[config.mk]
export PLATFORM = ihp-sg13g2
export DESIGN_NAME = mux8_rr_arbiter
export DESIGN_NICKNAME = d
export VERILOG_FILES = /design/src/rtl/mux8_rr_arbiter_pkg.sv /design/src/rtl/mux8_rr_arbiter_rr_pick.sv /design/src/rtl/mux8_rr_arbiter.sv
export SDC_FILE = /design/constraint.sdc
export NUM_CORES = 1
export LEC_CHECK = 0
export BUFFER_PORTS_ARGS = -buffer_cell sg13g2_buf_1
export CORE_ASPECT_RATIO = 1.5
export CORE_MARGIN = 25
export CORE_UTILIZATION = 61
export DETAILED_ROUTE_END_ITERATION = 8
export HOLD_SLACK_MARGIN = 0.15
export PLACE_DENSITY = 0.83
export SLEW_MARGIN = 20
export SYNTH_ARGS = -nofsm -noshare
export SYNTH_HDL_FRONTEND = slang
export SYNTH_HIERARCHICAL = 1
export SYNTH_SLANG_ARGS = --single-unit
[constraint.sdc]
create_clock -name clk -period 3.1 [get_ports clk]
set_input_delay 0.31 -clock clk [delete_from_list [all_inputs] [get_ports clk]]
set_output_delay 0.31 -clock clk [all_outputs]
set_load 0.1 [all_outputs]
[src/rtl/mux8_rr_arbiter_pkg.sv]
// rtl/mux8_rr_arbiter_pkg.sv - shared constants and FSM encoding for the round-robin mux arbiter
package mux8_rr_arbiter_pkg;

  localparam int N_REQ = 8;
  localparam int SEL_W = 3;

  typedef enum logic {
    IDLE  = 1'b0,
    GRANT = 1'b1
  } state_t;

endpackage

[src/rtl/mux8_rr_arbiter_rr_pick.sv]
// rtl/mux8_rr_arbiter_rr_pick.sv - combinational first-set search starting at a rotating index
module rr_pick
  import mux8_rr_arbiter_pkg::*;
(
  input  logic [N_REQ-1:0] mask,
  input  logic [SEL_W-1:0] start,
  output logic             found,
  output logic [SEL_W-1:0] idx
);

  logic [SEL_W-1:0] cand;

  // Walk start, start+1, ... (mod 8) and keep the first set bit encountered
  always_comb begin
    found = 1'b0;
    idx   = '0;
    cand  = '0;
    for (int k = 0; k < N_REQ; k++) begin
      cand = start + SEL_W'(k);
      if (mask[cand] && !found) begin
        found = 1'b1;
        idx   = cand;
      end
    end
  end

endmodule

[src/rtl/mux8_rr_arbiter.sv]
// rtl/mux8_rr_arbiter.sv - round-robin arbiter owning the select of an 8:1 single-bit mux
module mux8_rr_arbiter
  import mux8_rr_arbiter_pkg::*;
#(
  parameter int MAX_HOLD = 4,
  parameter int CNT_W    = 4
) (
  input  logic             clk,
  input  logic             reset,
  input  logic [N_REQ-1:0] req,
  input  logic             lock,
  input  logic [N_REQ-1:0] Input,
  output logic [N_REQ-1:0] gnt,
  output logic [SEL_W-1:0] sel,
  output logic             valid,
  output logic             Out
);

  // Last hold count an owner may reach before it yields to a waiting contender.
  // Compared with >= so an owner that ran past the limit under lock yields as
  // soon as lock drops.
  localparam logic [CNT_W-1:0] HOLD_LAST = (MAX_HOLD > 0) ? CNT_W'(MAX_HOLD - 1) : '0;
  localparam logic [CNT_W-1:0] HOLD_SAT  = '1;

  state_t           state, state_n;
  logic [SEL_W-1:0] ptr, ptr_n;
  logic [SEL_W-1:0] sel_n;
  logic [CNT_W-1:0] hold_cnt, hold_n;
  logic [N_REQ-1:0] gnt_n;
  logic             valid_n;

  logic [N_REQ-1:0] others;
  logic [N_REQ-1:0] pick_mask;
  logic [SEL_W-1:0] pick_start;
  logic             pick_found;
  logic [SEL_W-1:0] pick_idx;
  logic             preempt;
  logic             mux_out;

  // While granted the owner is excluded and the search starts just after it
  assign others     = req & ~gnt;
  assign pick_mask  = (state == GRANT) ? others : req;
  assign pick_start = (state == GRANT) ? sel + SEL_W'(1) : ptr;

  rr_pick u_pick (
    .mask  (pick_mask),
    .start (pick_start),
    .found (pick_found),
    .idx   (pick_idx)
  );

  assign preempt = (MAX_HOLD != 0) && req[sel] && (hold_cnt >= HOLD_LAST)
                   && !lock && (|others);

  // Next-state: grant from idle, release/preempt hand-off without a bubble, or keep owner
  always_comb begin
    state_n = state;
    sel_n   = sel;
    ptr_n   = ptr;
    hold_n  = hold_cnt;
    case (state)
      IDLE: begin
        if (|req) begin
          state_n = GRANT;
          sel_n   = pick_idx;
          hold_n  = '0;
        end
      end
      GRANT: begin
        if (!req[sel] || preempt) begin
          ptr_n  = sel + SEL_W'(1);
          hold_n = '0;
          if (pick_found) begin
            sel_n = pick_idx;
          end else begin
            state_n = IDLE;
            sel_n   = '0;
          end
        end else if (hold_cnt != HOLD_SAT) begin
          hold_n = hold_cnt + CNT_W'(1);
        end
      end
      default: begin
        state_n = IDLE;
        sel_n   = '0;
        hold_n  = '0;
      end
    endcase
    valid_n = (state_n == GRANT);
    gnt_n   = valid_n ? (N_REQ'(1) << sel_n) : '0;
  end

  // Grant, select and valid are registered together so they always move on the same edge
  always_ff @(posedge clk) begin
    if (reset) begin
      state    <= IDLE;
      gnt      <= '0;
      sel      <= '0;
      valid    <= 1'b0;
      ptr      <= '0;
      hold_cnt <= '0;
    end else begin
      state    <= state_n;
      gnt      <= gnt_n;
      sel      <= sel_n;
      valid    <= valid_n;
      ptr      <= ptr_n;
      hold_cnt <= hold_n;
    end
  end

  assign mux_out = Input[sel];
  assign Out     = valid & mux_out;

endmodule

[ihp-sg13g2_excerpts/config.mk]
# Some lines of ihp-sg13g2/config.mk
# The design's config.mk overrides what is set with ?=.
export DONT_USE_CELLS += \
sg13g2_lgcp_1 \
sg13g2_sighold \
sg13g2_slgcp_1 \
sg13g2_dfrbp_2
export CORE_MARGIN ?= 17.5
export PLACE_DENSITY ?= 0.65
export MIN_ROUTING_LAYER    ?= Metal2
export MAX_ROUTING_LAYER    ?= Metal5
[ihp-sg13g2_excerpts/tech.lef]
# Some lines of ihp-sg13g2/lef/sg13g2_tech.lef
LAYER Metal2
  TYPE ROUTING ;
  DIRECTION VERTICAL ;
  PITCH 0.48 ;
  WIDTH 0.20 ;
END Metal2
LAYER Metal3
  TYPE ROUTING ;
  DIRECTION HORIZONTAL ;
  PITCH 0.42 ;
  WIDTH 0.20 ;
END Metal3
LAYER Metal4
  TYPE ROUTING ;
  DIRECTION VERTICAL ;
  PITCH 0.48 ;
  WIDTH 0.20 ;
END Metal4
LAYER Metal5
  TYPE ROUTING ;
  DIRECTION HORIZONTAL ;
  PITCH 0.42 ;
  WIDTH 0.20 ;
END Metal5
# Some lines of ihp-sg13g2/lef/sg13g2_stdcell.lef
SITE CoreSite
  CLASS CORE ;
  SIZE 0.48 BY 3.78 ;
END CoreSite
[ihp-sg13g2_excerpts/setRC.tcl]
# Some lines of ihp-sg13g2/setRC.tcl
# kohm/um and pF/um, for estimates until the routed wires are extracted.
set_layer_rc -layer Metal2 -resistance 2.53519E-03 -capacitance 1.69121E-04
set_layer_rc -layer Metal3 -resistance 1.54329E-03 -capacitance 1.82832E-04
set_layer_rc -layer Metal4 -resistance 6.31424E-04 -capacitance 1.66454E-04
set_layer_rc -layer Metal5 -resistance 6.84051E-04 -capacitance 8.57431E-05
set_wire_rc -signal -resistance 2.07259E-03 -capacitance 1.73072E-04
set_wire_rc -clock -resistance 2.48603E-03 -capacitance 1.44812E-04
[ihp-sg13g2_excerpts/cells.lib]
/* Excerpt of the cell library that the flow read, with its values unchanged. It holds, for a
   selection of cell families, the type with the most total area after synthesis of the first run.
   Some cells of the worst setup path after layout of the first run are included. Some of that
   path's arcs have their delay table, in full. Other cells, attributes and tables are omitted. */
/* ihp-sg13g2/lib/sg13g2_stdcell_typ_1p20V_25C.lib */
library (sg13g2_stdcell_typ_1p20V_25C) {
  delay_model : table_lookup;
  capacitive_load_unit (1,pf);
  leakage_power_unit : "1pW";
  time_unit : "1ns";
  voltage_unit : "1V";
  nom_temperature : 25;
  nom_voltage : 1.2;
  operating_conditions (sg13g2_stdcell_typ_1p20V_25C) {
    process : 1;
    temperature : 25;
    voltage : 1.2;
  }
  lu_table_template (TIMING_DELAY_7x7ds1) {
    variable_1 : input_net_transition;
    variable_2 : total_output_net_capacitance;
  }
  cell (sg13g2_a21oi_1) {
    area : 9.072;
    cell_leakage_power : 114.477;
    pin (Y) {
      direction : "output";
      function : "!((A1*A2)+B1)";
      timing () {
        related_pin : "A1";
        timing_sense : negative_unate;
        timing_type : combinational;
        cell_fall (TIMING_DELAY_7x7ds1) {
          index_1 ("0.0186, 0.0966, 0.174, 0.3294, 0.6408, 1.263, 2.5074");
          index_2 ("0.001, 0.0234, 0.039, 0.0648, 0.108, 0.18, 0.3");
          values ( \
            "0.0394872, 0.134277, 0.198303, 0.303911, 0.480465, 0.77393, 1.26324", \
            "0.0686326, 0.176287, 0.240891, 0.346468, 0.522885, 0.816986, 1.30587", \
            "0.0868663, 0.213236, 0.281434, 0.38842, 0.564757, 0.85844, 1.34795", \
            "0.112125, 0.271752, 0.351187, 0.467424, 0.647851, 0.941855, 1.43065", \
            "0.147382, 0.359059, 0.459309, 0.598676, 0.801644, 1.10879, 1.59943", \
            "0.194549, 0.483526, 0.615471, 0.796653, 1.04631, 1.40214, 1.92879", \
            "0.256659, 0.649864, 0.832757, 1.07519, 1.40579, 1.85542, 2.48437" \
          );
        }
      }
    }
    pin (A1) {
      direction : "input";
      capacitance : 0.00301392;
    }
    pin (A2) {
      direction : "input";
      capacitance : 0.00304949;
    }
    pin (B1) {
      direction : "input";
      capacitance : 0.00287829;
    }
  }
  cell (sg13g2_dfrbpq_1) {
    area : 48.9888;
    cell_leakage_power : 510.516;
    pin (Q) {
      direction : "output";
      function : "IQ";
    }
    pin (CLK) {
      direction : "input";
      capacitance : 0.00276968;
    }
    pin (D) {
      direction : "input";
      capacitance : 0.00141962;
    }
    pin (RESET_B) {
      direction : "input";
      capacitance : 0.00508666;
    }
    ff (IQ,IQN) {
      clear : "RESET_B'";
      clocked_on : "CLK";
      next_state : "D";
    }
  }
  cell (sg13g2_mux4_1) {
    area : 38.1024;
    cell_leakage_power : 464.975;
    pin (X) {
      direction : "output";
      function : "(A0*(!S0*!S1))+(A1*(S0*!S1))+(A2*(!S0*S1))+(A3*(S0*S1))";
    }
    pin (A0) {
      direction : "input";
      capacitance : 0.0027824;
    }
    pin (A1) {
      direction : "input";
      capacitance : 0.00275974;
    }
    pin (A2) {
      direction : "input";
      capacitance : 0.00278105;
    }
    pin (A3) {
      direction : "input";
      capacitance : 0.00284281;
    }
    pin (S0) {
      direction : "input";
      capacitance : 0.00824878;
    }
    pin (S1) {
      direction : "input";
      capacitance : 0.00501805;
    }
  }
  cell (sg13g2_o21ai_1) {
    area : 9.072;
    pin (Y) {
      direction : "output";
      function : "!((A1+A2)*B1)";
      timing () {
        related_pin : "A2";
        timing_sense : negative_unate;
        timing_type : combinational;
        cell_fall (TIMING_DELAY_7x7ds1) {
          index_1 ("0.0186, 0.0966, 0.174, 0.3294, 0.6408, 1.263, 2.5074");
          index_2 ("0.001, 0.0234, 0.039, 0.0648, 0.108, 0.18, 0.3");
          values ( \
            "0.0393224, 0.133673, 0.19786, 0.304057, 0.481726, 0.777599, 1.27088", \
            "0.0625656, 0.168741, 0.233757, 0.340186, 0.518086, 0.81456, 1.30742", \
            "0.0752713, 0.197652, 0.26575, 0.373535, 0.551716, 0.848064, 1.34173", \
            "0.0903018, 0.244209, 0.320506, 0.435625, 0.617644, 0.914489, 1.40805", \
            "0.105905, 0.314431, 0.408094, 0.540585, 0.739224, 1.04678, 1.54334", \
            "0.119384, 0.412472, 0.536391, 0.703169, 0.938571, 1.28172, 1.80436", \
            "0.127418, 0.532428, 0.707497, 0.935265, 1.23622, 1.65535, 2.25106" \
          );
        }
      }
    }
    pin (A1) {
      direction : "input";
      capacitance : 0.00337155;
    }
    pin (A2) {
      direction : "input";
      capacitance : 0.0033406;
    }
    pin (B1) {
      direction : "input";
      capacitance : 0.00320963;
    }
  }
}
# Word-level counts from Yosys, hierarchy flattened
# Cells that the tools add are included.
dict set report op_classes {
  n_addsub 9
  n_lt_le_gt_ge 10
  eq_ne 3
  shifts 1
  muxes 50
  n_bitwise 5
  reduce_logical 25
}
# cell count
set op_table {}
lappend op_table {{3-bit by 4-bit less-than comparator with 1-bit output (second input constant)} 9}
lappend op_table {{3-bit 2-to-1 mux} 12}
lappend op_table {{1-bit binary-select mux with 3-bit select} 10}
lappend op_table {{1-bit 2-to-1 mux} 21}
lappend op_table {{8-bit OR reduction} 2}
lappend op_table {{3-bit adder (second input constant)} 4}
lappend op_table {{4-bit 2-to-1 mux} 3}
lappend op_table {{1-bit logical AND} 10}
lappend op_table {{1-bit logical NOT} 9}
lappend op_table {{8-bit bitwise AND} 1}
lappend op_table {{8-bit 2-to-1 mux} 1}
lappend op_table {{8-bit inverter} 1}
lappend op_table {{4-bit case mux with 2 select lines} 1}
lappend op_table {{1-bit by 3-bit << shifter with 8-bit output (first input constant)} 1}
lappend op_table {{3-bit by 1-bit adder with 3-bit output (second input constant)} 2}
lappend op_table {{3-bit by 2-bit adder with 3-bit output (second input constant)} 2}
lappend op_table {{3-bit case mux with 2 select lines} 1}
lappend op_table {{4-bit by 1-bit adder with 4-bit output (second input constant)} 1}
lappend op_table {{4-bit by 2-bit >= comparator with 1-bit output (second input constant)} 1}
lappend op_table {{4-bit inequality test (second input constant)} 1}
lappend op_table {{2-bit AND reduction} 2}
lappend op_table {{3-bit by 1-bit inequality test with 1-bit output (second input constant)} 1}
lappend op_table {{2-bit inequality test (second input constant)} 1}
lappend op_table {{1-bit inverter} 2}
lappend op_table {{4 further kinds} 4}
dict set report word_totals {
  register_bits 19
  in_bits 19
  output_inout_bits 13
  wordCells 108
}

# Longest topological paths before layout
# Gate-level depths: netlist of the first run.
dict set report logic_depth {
  word_depth 32
  ltp_mapped 18
  mapped_depth_nobuf 14
}

# Hierarchy
# The synthesis of the first run kept the hierarchy.
# module instances cells_each area_per_inst_um2 seq_area_each_um2
set by_module_without_submodules {}
lappend by_module_without_submodules {mux8_rr_arbiter 1 156 2318.8 930.8}
lappend by_module_without_submodules {rr_pick 1 159 1854.1 0.0}

# Worst setup path after synthesis of the first run
# OpenSTA, ideal clock, no wires.
dict set report synth_path {
  path_type {flip-flop to flip-flop}
  from {register state}
  to {register gnt[3]}
  setup_time_ns 0.139
  arrival_ns 2.458
  t_required_ns 2.961
  setup_slack_ns 0.503
  path_stages_with_launch 17
  n_path_buf 4
  period_less_slack_ns 2.597
  cell_sequence {dfrbpq_1 -> buf_1 -> buf_1 -> buf_1 -> a21oi_1 -> buf_4 -> inv_1 -> mux4_1 -> nor3_2 -> nand2_2 -> o21ai_1 -> a21oi_1 -> nor2_1 -> nand3_1 -> a21oi_1 -> nor3_1 -> nor4_1}
}
dict set report synth_via {
  word_cells_on_any_way 66
  classes_between {add/sub: 7; shift: 1; mux: 41; bitwise: 2; reduce/logical: 15}
}
# element line_no
set synth_rtl {}
lappend synth_rtl {{start: declaration} mux8_rr_arbiter.sv:25} ;# state_t state, state_n;
lappend synth_rtl {{start signal: assignment} mux8_rr_arbiter.sv:103} ;# state <= state_n;
lappend synth_rtl {{3-bit 2-to-1 mux *} mux8_rr_arbiter.sv:43} ;# assign pick_start = (state == GRANT) ? sel + SEL_W'(1) : ptr;
lappend synth_rtl {{named net pick_start[1]} mux8_rr_arbiter.sv:34} ;# logic [SEL_W-1:0] pick_start;
lappend synth_rtl {{branches (longest 23 deep; another with 3-bit by 1-bit adder with 3-bit output)} n/a}
lappend synth_rtl {{3-bit 2-to-1 mux *} mux8_rr_arbiter_rr_pick.sv:20} ;# if (mask[cand] && !found) begin
lappend synth_rtl {{named net pick_idx[1]} mux8_rr_arbiter.sv:36} ;# logic [SEL_W-1:0] pick_idx;
lappend synth_rtl {{3-bit 2-to-1 mux} mux8_rr_arbiter.sv:73} ;# if (pick_found) begin
lappend synth_rtl {{3-bit 2-to-1 mux} mux8_rr_arbiter.sv:70} ;# if (!req[sel] || preempt) begin
lappend synth_rtl {{3-bit case mux with 2 select lines *} mux8_rr_arbiter.sv:61} ;# case (state)
lappend synth_rtl {{1-bit by 3-bit << shifter with 8-bit output *} mux8_rr_arbiter.sv:90} ;# gnt_n = valid_n ? (N_REQ'(1) << sel_n) : '0;
lappend synth_rtl {{end signal: assignment} mux8_rr_arbiter.sv:104} ;# gnt <= gnt_n;
lappend synth_rtl {{end: declaration} mux8_rr_arbiter.sv:13} ;# output logic [N_REQ-1:0] gnt,
# Mark *: on every way through the listed nets, which the timed path passes. The select of a mux whose other input is x is not followed.
# A chain may end at the register's enable or synchronous reset.

# Worst setup path after layout of the first run
dict set report layout_path {
  from {register state}
  to {register gnt[0]}
}
dict set report layout_via {
  elab_chain_cells 30
  word_cells_on_any_way 66
  classes_between {add/sub: 7; shift: 1; mux: 41; bitwise: 2; reduce/logical: 15}
}
# element line_no
set layout_lines {}
lappend layout_lines {{8-bit 2-to-1 mux *} mux8_rr_arbiter.sv:42} ;# assign pick_mask = (state == GRANT) ? others : req;
lappend layout_lines {{named net pick_mask[4]} mux8_rr_arbiter.sv:33} ;# logic [N_REQ-1:0] pick_mask;
lappend layout_lines {{1-bit binary-select mux with 3-bit select} mux8_rr_arbiter_rr_pick.sv:20}
lappend layout_lines {{1-bit 2-to-1 mux (not written as such)} mux8_rr_arbiter_rr_pick.sv:20}
lappend layout_lines {{1-bit 2-to-1 mux} mux8_rr_arbiter_rr_pick.sv:20}
lappend layout_lines {{1-bit logical NOT} mux8_rr_arbiter_rr_pick.sv:20}
lappend layout_lines {{1-bit logical AND} mux8_rr_arbiter_rr_pick.sv:20}
lappend layout_lines {{1-bit 2-to-1 mux} mux8_rr_arbiter_rr_pick.sv:20}
lappend layout_lines {{[16 not listed]} n/a}
lappend layout_lines {{1-bit logical AND} mux8_rr_arbiter_rr_pick.sv:20}
lappend layout_lines {{1-bit 2-to-1 mux *} mux8_rr_arbiter_rr_pick.sv:20}
lappend layout_lines {{named net pick_found} mux8_rr_arbiter.sv:35} ;# logic pick_found;
lappend layout_lines {{1-bit 2-to-1 mux} mux8_rr_arbiter.sv:73}
lappend layout_lines {{1-bit 2-to-1 mux} mux8_rr_arbiter.sv:70}
lappend layout_lines {{1-bit case mux with 2 select lines} mux8_rr_arbiter.sv:61}
lappend layout_lines {{1-bit inverter (no line)} n/a}
lappend layout_lines {{2-bit OR reduction (no line)} n/a}
# The timed path passes the listed nets; every way through them passes the cells marked *. The select of a mux whose other input is x is not followed.

# Use of the excerpt's cells after synthesis of the first run
# cell_type count total_area_um2
set synth_cells_by_type {}
lappend synth_cells_by_type {dfrbpq_1 19 930.8}
lappend synth_cells_by_type {mux4_1 11 419.1}
lappend synth_cells_by_type {a21oi_1 41 372.0}
lappend synth_cells_by_type {o21ai_1 15 136.1}
lappend synth_cells_by_type {{types not in the excerpt (31)} 229 2314.9}
lappend synth_cells_by_type {total 315 4172.9}

# Cell delays on the worst setup path of the routed design of the first run
# With extracted wires. A load is pins plus wire; the timer also models wire resistance, so a delay can differ from the table's value at that load.
dict set report layout_launch {
  path_type {flip-flop to flip-flop}
  launch_clock_arrival_ns 0.1877
}
# cell_type arc edges wire_delay_in_ns input_transition_ns output_load_pF cell_delay_ns
set layout_path_arcs {}
lappend layout_path_arcs {dfrbpq_1 {CLK to Q} {rise to rise} 0.0000 0.0409 0.0286 0.2465}
lappend layout_path_arcs {buf_1 {A to X} {rise to rise} 0.0003 0.1216 0.0316 0.1790}
lappend layout_path_arcs {buf_1 {A to X} {rise to rise} 0.0001 0.1347 0.0229 0.1581}
lappend layout_path_arcs {buf_1 {A to X} {rise to rise} 0.0002 0.1006 0.0322 0.1748}
lappend layout_path_arcs {a21oi_1 {A1 to Y} {rise to fall} 0.0003 0.1373 0.0382 0.2585}
lappend layout_path_arcs {and2_1 {B to X} {fall to fall} 0.0006 0.2369 0.0139 0.1692}
lappend layout_path_arcs {and2_1 {B to X} {fall to fall} 0.0001 0.0567 0.0178 0.1217}
lappend layout_path_arcs {nor4_1 {C to Y} {fall to rise} 0.0001 0.0648 0.0162 0.2933}
lappend layout_path_arcs {o21ai_1 {A2 to Y} {rise to fall} 0.0004 0.3208 0.0176 0.2017}
lappend layout_path_arcs {inv_1 {A to Y} {fall to rise} 0.0003 0.1527 0.0042 0.0618}
lappend layout_path_arcs {nand4_1 {A to Y} {rise to fall} 0.0000 0.0484 0.0194 0.2159}
lappend layout_path_arcs {nand3_1 {B to Y} {fall to rise} 0.0003 0.2524 0.0060 0.1083}
lappend layout_path_arcs {a21o_1 {B1 to X} {rise to rise} 0.0001 0.0819 0.0077 0.1008}
lappend layout_path_arcs {nand3_1 {A to Y} {rise to fall} 0.0001 0.0529 0.0217 0.1852}
lappend layout_path_arcs {nor4_1 {A to Y} {fall to rise} 0.0004 0.1975 0.0050 0.2099}
dict set report layout_capture {
  arrival_ns 2.8759
  t_required_ns 3.1364
  setup_slack_ns 0.2606
}

==> metrics, run 1 <==
Via Count=2592; net switching power=884 uW; Syn Area/Cell=13.2 sq um; crit-path most repeated cell=buf_1; CP Max Fanout=8; Final GP Congestion=0.548; CTS Buf Count=5; Post-Synthesis Cells=315; first-pass GRT wire length=14900 um; Worst-Skew Late Latency=190 ps; crit end category=flip-flop; Setup TNS Final=0 ps; Slew Viols, Final=0; Power Internal=967 uW; CP Launch Type=flip-flop; H-tree lvl count=2; hpwl dp=7850 um; Hold Crit Class=flip-flop to flip-flop; io pins=32; Starting Density=63.6%; critical path's largest stage delay=290 ps; Final setup viols=0; dpl ws=254 ps; detailed-router iteration count before antenna repair=5; minimum clock period=2840 ps; CTS tree=built; status=complete, no violations; PD cells=406 nW/um^2; core region area=6560 sq um; Clock Skew=4.07 ps; Tap Cells=0; area taken by multi-input logic gates=2890 sq um; combinational power share=67.7%; slew of the pin with the lowest slew margin=433 ps; synthesized area=4170 sq um; CTS clk-pin slew, worst paths=40 ps; total track usage=7.25%; number of max-cap violations=0; nets=392; CP Data Arrival Time=2880 ps; WL Metal3=3190 um; sequential cell fraction of total power=26.0%; drc violations=0; Synth warnings=4; Metal4 WL post-DR=1070 um; FMAX=0.352 GHz; Worst Path Required=3140 ps; number of antenna violations at the first check in global routing=0; fraction of layout cells with a size suffix above 1=3.76%; VDD IR-drop max=3060 uV; storage element area=931 sq um; pin count of the biggest net entering global routing=9; fillers=353; routed vias/inst=6.97; die width=118 um; antenna fix cells=0; Final Hold Fails=0; Root Driver=buf_4; RSZ-0062 raised after global routing=false; Die Y=151 um; Slew HR=82.7%; WL/cell=25.3 um; Die ar.=17800 sq um; R2R Setup Slk=260 ps; max-fanout violation count=0; buffers added on ports=31; # rows=26; worst-case clock buffer depth=2; sw frac=47.7%; period utilization=91.6%; area grow syn2layout=9.17%; sequential area share after synthesis=22.3%; clock power share=6.3%; Distinct cells, synth=35; PnR worst setup slack=261 ps; grt total ovfl=0; post-route ant nets=0; Pleak=141 nW; Seq cells post-synth=19; slowest CP cell=nor4_1; 1st-iter DRT viols=254; drt total wl=9410 um; Clock Sinks=19; Setup Fix Bufs, Post-CTS=0; crit-path cells=buf_1, buf_1, buf_1, a21oi_1, and2_1, and2_1, nor4_1, o21ai_1, inv_1, nand4_1, nand3_1, a21o_1, nand3_1, nor4_1; CP Class=flip-flop to flip-flop; vias in the first global route=2317; Metal2 Wirelength=5160 um
-- registers in the layout (all words and copies together), names as in the netlist --
signal	flops
gnt	8
hold_cnt	4
ptr	3
sel	3
state	1
-- routing by layer --
layer	vias up	track usage [%]	part of all wire (%)
Metal1	1250	-	-
Metal3	159	8.25	34
Metal2	1183	21.8	55
Metal5	-	0	0
Metal4	0	0.566	11
-- kinds of logic after synthesis --
kind of cell / synth area share [%]
XOR/XNOR: 1.04
AO/OA/AOI/OAI: 15.6
multiplexers: 18.8
other: 0.174
buffers and inverters: 8.44
AND/OR/NAND/NOR: 33.6
flip-flops: 22.3
-- critical path: cells and delay by family (launching register included) --
kind / cells / cell delay (ps)
flip-flops: 1 / 250
AND/OR/NAND/NOR: 7 / 1310
buffers and inverters: 4 / 570
AO/OA/AOI/OAI: 3 / 560
-- synth_stat cells (all sizes together) --
cell    count  area (sq um)
a21o        4          50.8
a21oi      42           386
a221oi      1          14.5
a22oi       6          65.1
and2       11          99.8
and3        3          38.1
and4        3          43.5
buf        20           249
dfrbpq     19           931
inv        19           103
mux2       20           365
mux4       11           419
nand2      28           207
nand2b     16           145
nand3      12           109
nand3b      1          12.7
nand4       6          65.3
nor2       32           232
nor2b       5          45.4
nor3       13           125
nor4       16           196
o21ai      15           136
or2         5          45.4
or3         3          38.1
tiehi       1          7.26
xnor2       2          29.0
xor2        1          14.5
-- cell type report --
cell class | count | area share [%]
inverter | 19 | 2.27
sequential | 19 | 20.4
clock inverter | 1 | 0.119
timing repair buffer | 53 | 9.16
clock buffer | 5 | 1.59
multi-input combinational | 256 | 63.4
tie | 19 | 3.03
-- power by group through the flow --
stage                     Clock (mW)  Sequential, mW  Combinational (mW)
after CTS                      0.119           0.482                1.24
after floorplan                    0           0.630               0.880
after global routing           0.129           0.490                1.35
after detailed placement           0           0.485                1.23
final                          0.117           0.482                1.25
after global placement             0           0.483                1.21
-- repair_timing --
action | 4_1_cts | 5_1_grt
endpoints found under the hold margin | 0 | 0
hold buffers | 0 | 0
resized for setup | 0 | 1
setup endpoints to repair | 0 | 5
-- through the flow --
step | std cells | util (%) | power, mW | cell area (sq um) | hold WS, ps
after floorplan | 333 | - | 1.51 | 4300 | 285
after global placement | 366 | 68.2 | 1.70 | 4470 | 303
after detailed placement | 366 | 68.2 | 1.72 | 4470 | 308
after CTS | 372 | 69.4 | 1.84 | 4550 | 321
after global routing | 372 | 69.5 | 1.97 | 4560 | 339
final | 372 | 69.5 | 1.85 | 4560 | 319
-- path summary, 6_finish.rpt --
kind | from | end | cells after the start
hold reg to reg | ptr[0] | ptr[0] | 2
setup reg to reg | state | gnt[0] | 14
setup / recovery | state | gnt[0] | 14
hold / removal | ptr[0] | ptr[0] | 2
-- cells in the final DEF (no fill, tap or decap) --
master / count
buf_1: 51
a21oi_1: 40
nor2_1: 32
nand2_1: 27
inv_1: 20
mux2_1: 19
dfrbpq_1: 19
tiehi: 19
nand2b_1: 16
o21ai_1: 15
nor4_1: 14
nand3_1: 12
nor3_1: 12
mux4_1: 11
and2_1: 11
nand4_1: 6
a22oi_1: 6
or2_1: 5
buf_4: 5
nor2b_1: 5
a21o_1: 4
and4_1: 3
or3_1: 3
and3_1: 3
xnor2_1: 2
a21oi_2: 2
nor4_2: 2
buf_8: 2
xor2_1: 1
mux2_2: 1
nor3_2: 1
nand2_2: 1
nand3b_1: 1
a221oi_1: 1
Power figures use the tool's default switching activity.
==> run 2: changes to the inputs <==
--- a/config.mk
+++ b/config.mk
@@ -5,13 +5,13 @@
 export SDC_FILE = /design/constraint.sdc
 export NUM_CORES = 1
 export LEC_CHECK = 0
+export ABC_AREA = 1
 export BUFFER_PORTS_ARGS = -buffer_cell sg13g2_buf_1
-export CORE_ASPECT_RATIO = 1.5
 export CORE_MARGIN = 25
-export CORE_UTILIZATION = 61
+export CORE_UTILIZATION = 59
 export DETAILED_ROUTE_END_ITERATION = 8
 export HOLD_SLACK_MARGIN = 0.15
-export PLACE_DENSITY = 0.83
+export PLACE_DENSITY = 0.82
 export SLEW_MARGIN = 20
 export SYNTH_ARGS = -nofsm -noshare
 export SYNTH_HDL_FRONTEND = slang
==> run 2 against run 1 <==
  * Critical path depth increased by 4
  * Core utilization increased by 0.55 points
  * Global-route usage decreased by 0.97 points
  * Synthesized cell count decreased by 3.5%
  * Worst hold slack improved by 12 ps
  * Combinational power decreased by 20%
  * Clock skew decreased by 2.2 ps
  * Critical path type unchanged
  * Highest routed layer unchanged
==> metrics, run 2 <==
grt total ovfl=0; status=complete, no violations; ranking of synthesized cells by area=dfrbpq_1, nand2_1, nand3_1, a21oi_1, nor2_1; Worst Path Required=3160 ps; total power=1.57 mW; crit-path cells=buf_1, nand2_2, xnor2_1, a21oi_1, inv_1, xnor2_1, inv_1, nor2_1, nor2_1, nand3_1, nor3_2, nand3b_1, nand2_1, nand2b_1, nand2_1, a21oi_1, nand2_2, nor3_1; Post-synth top flop=dfrbpq_1; fin area=3790 sq um; CP bufs+invs=3; FMAX=0.370 GHz; area grow syn2layout=11.7%; Die Y=126 um; RR Endpoint=gnt[0]; Synth warnings=4; Distinct cells, synth=26; CP Class=flip-flop to flip-flop; max reg flops=8; routed vias/inst=5.61; r2r startpoint=sel[1]; CP Max Fanout=8; 1st-iter DRT viols=153; commonest non-fill, non-tap cell in the layout=nand2_1; fillers=315; pin count of the biggest net entering global routing=9; fraction of layout cells with a size suffix above 1=8.31%; antenna fix cells=0; count leader, synth=nand2_1; Final GP Congestion=0.549; number of max-cap violations=0; CP Data Arrival Time=2760 ps; Die ar.=15800 sq um; Worst-Skew Late Latency=190 ps; core region area=5410 sq um; drc violations=0; Root Driver=buf_4; hpwl dp=5930 um; Via Count=2025; post-route ant nets=0; synthesized area=3390 sq um; Setup TNS Final=0 ps; Seq cells post-synth=19; post-cts sizing count=0; sequential area share after synthesis=27.4%; share of the synthesized area in the top cell type=27.4%; Final Non-Filler Cells=361; total track usage=6.28%; Worst Hold Path EP=hold_cnt[3]; HP Start=hold_cnt[3]; nets=381; WL/cell=19.4 um; RSZ-0062 raised after global routing=false; number of antenna violations at the first check in global routing=0; Setup Fix Bufs, Post-CTS=0; Hold Crit Class=flip-flop to flip-flop; VDD IR-drop max=3870 uV; first-pass GRT wire length=11400 um; Hold-fix buffers, CTS=0; crit end category=flip-flop; commonest non-fill, non-tap cells in the layout=nand2_1, buf_1, inv_1; CTS clk-pin slew, worst paths=40 ps; Slew Viols, Final=0; Post-Synthesis Cells=304; dpl cells=355; max-fanout violation count=0; Final setup viols=0; die width=126 um; most frequent cells after synthesis=nand2_1, inv_1, nand3_1; Starting Density=62.7%; register with the most flip-flops=gnt; CP delay by family, top=simple AND/OR/NAND/NOR gates; area leader, netlist=dfrbpq_1; PD cells=413 nW/um^2; CTS tree=built; vias in the first global route=2027; cell count of the worst reg-to-reg path=18; slew of the pin with the lowest slew margin=434 ps; top flop regs=gnt (8), hold_cnt (4); drt total wl=7020 um; Final Hold Fails=0; Pleak=109 nW; period utilization=87.3%; worst hold path depth=2; R2R Setup Slk=390 ps; Clock Sinks=19; Tap Cells=0; Post-DP Area=3710 sq um; detailed-router iteration count before antenna repair=4; buffers added on ports=31; CTS Buf Count=5; H-tree lvl count=2; critical path's largest stage delay=270 ps; Syn Area/Cell=11.2 sq um; Clock Skew=1.87 ps; Slew HR=82.7%; minimum clock period=2710 ps; slowest CP cell=a21oi_1; worst-case clock buffer depth=2; io pins=32; # rows=19; CP Launch Type=flip-flop
[run 2: worst reg2reg max path: cells and delay by family, from the launching register on]
family / cells / stage delay (ps)
XOR/XNOR: 2 / 340
AO/OA/AOI/OAI: 2 / 430
buffers and inverters: 3 / 420
flip-flops: 1 / 190
AND/OR/NAND/NOR: 11 / 1190
[run 2: area by class of cell]
class | count | area (sq um) | share of cell area [%]
clock buffer | 5 | 72.6 | 1.91
clock inverter | 1 | 5.44 | 0.144
inverter | 38 | 210 | 5.55
multi-input combinational | 241 | 2160 | 56.9
sequential | 19 | 931 | 24.6
tie | 19 | 138 | 3.64
timing repair buffer | 38 | 276 | 7.28
[run 2: worst max path at each step]
stage            from      to  slack [ps]  cells after the start
6_report       sel[1]  gnt[0]         390                     18
5_1_grt        sel[1]  gnt[2]         130                     18
4_1_cts        sel[1]  gnt[0]         450                     18
3_5_place_dp   sel[1]  gnt[0]         460                     18
3_3_place_gp   sel[1]  gnt[7]         480                     18
2_1_floorplan   state  gnt[0]         630                     18
[run 2: kinds of logic (layout without fill, tap and decap cells)]
kind of cell	after synthesis	in the layout	synth area share (%)
and+or+nand+nor	196	196	49.5
DFF	19	19	27.4
buffers and inverters	43	82	8.77
AOI/OAI and AO/OA	37	37	10.5
muxes	1	1	0.535
other	1	19	0.214
xor gates and xnor gates	7	7	2.99
[run 2: power breakdown]
| group | switching, mW | internal, mW |
|---|---|---|
| Sequential | 0.0321 | 0.423 |
| Combinational | 0.691 | 0.305 |
| Clock | 0.0551 | 0.0602 |
| Total | 0.778 | 0.787 |
[run 2: per-stage QoR]
stage / hold WS (ps) / utilization [%] / setup WS (ps)
floorplan: 289 / - / 632
global placement: 316 / 68.6 / 484
detailed placement: 323 / 68.6 / 465
CTS: 334 / 70.0 / 447
global route: 350 / 70.0 / 132
finish: 330 / 70.0 / 394
[run 2: layer usage]
metal | vias up | routed length [um] | global-route usage (%)
Metal5 | - | 0 | 0
Metal3 | 53 | 3240 | 10.6
Metal4 | 0 | 258 | 0
Metal1 | 1085 | - | -
Metal2 | 887 | 3510 | 14.9
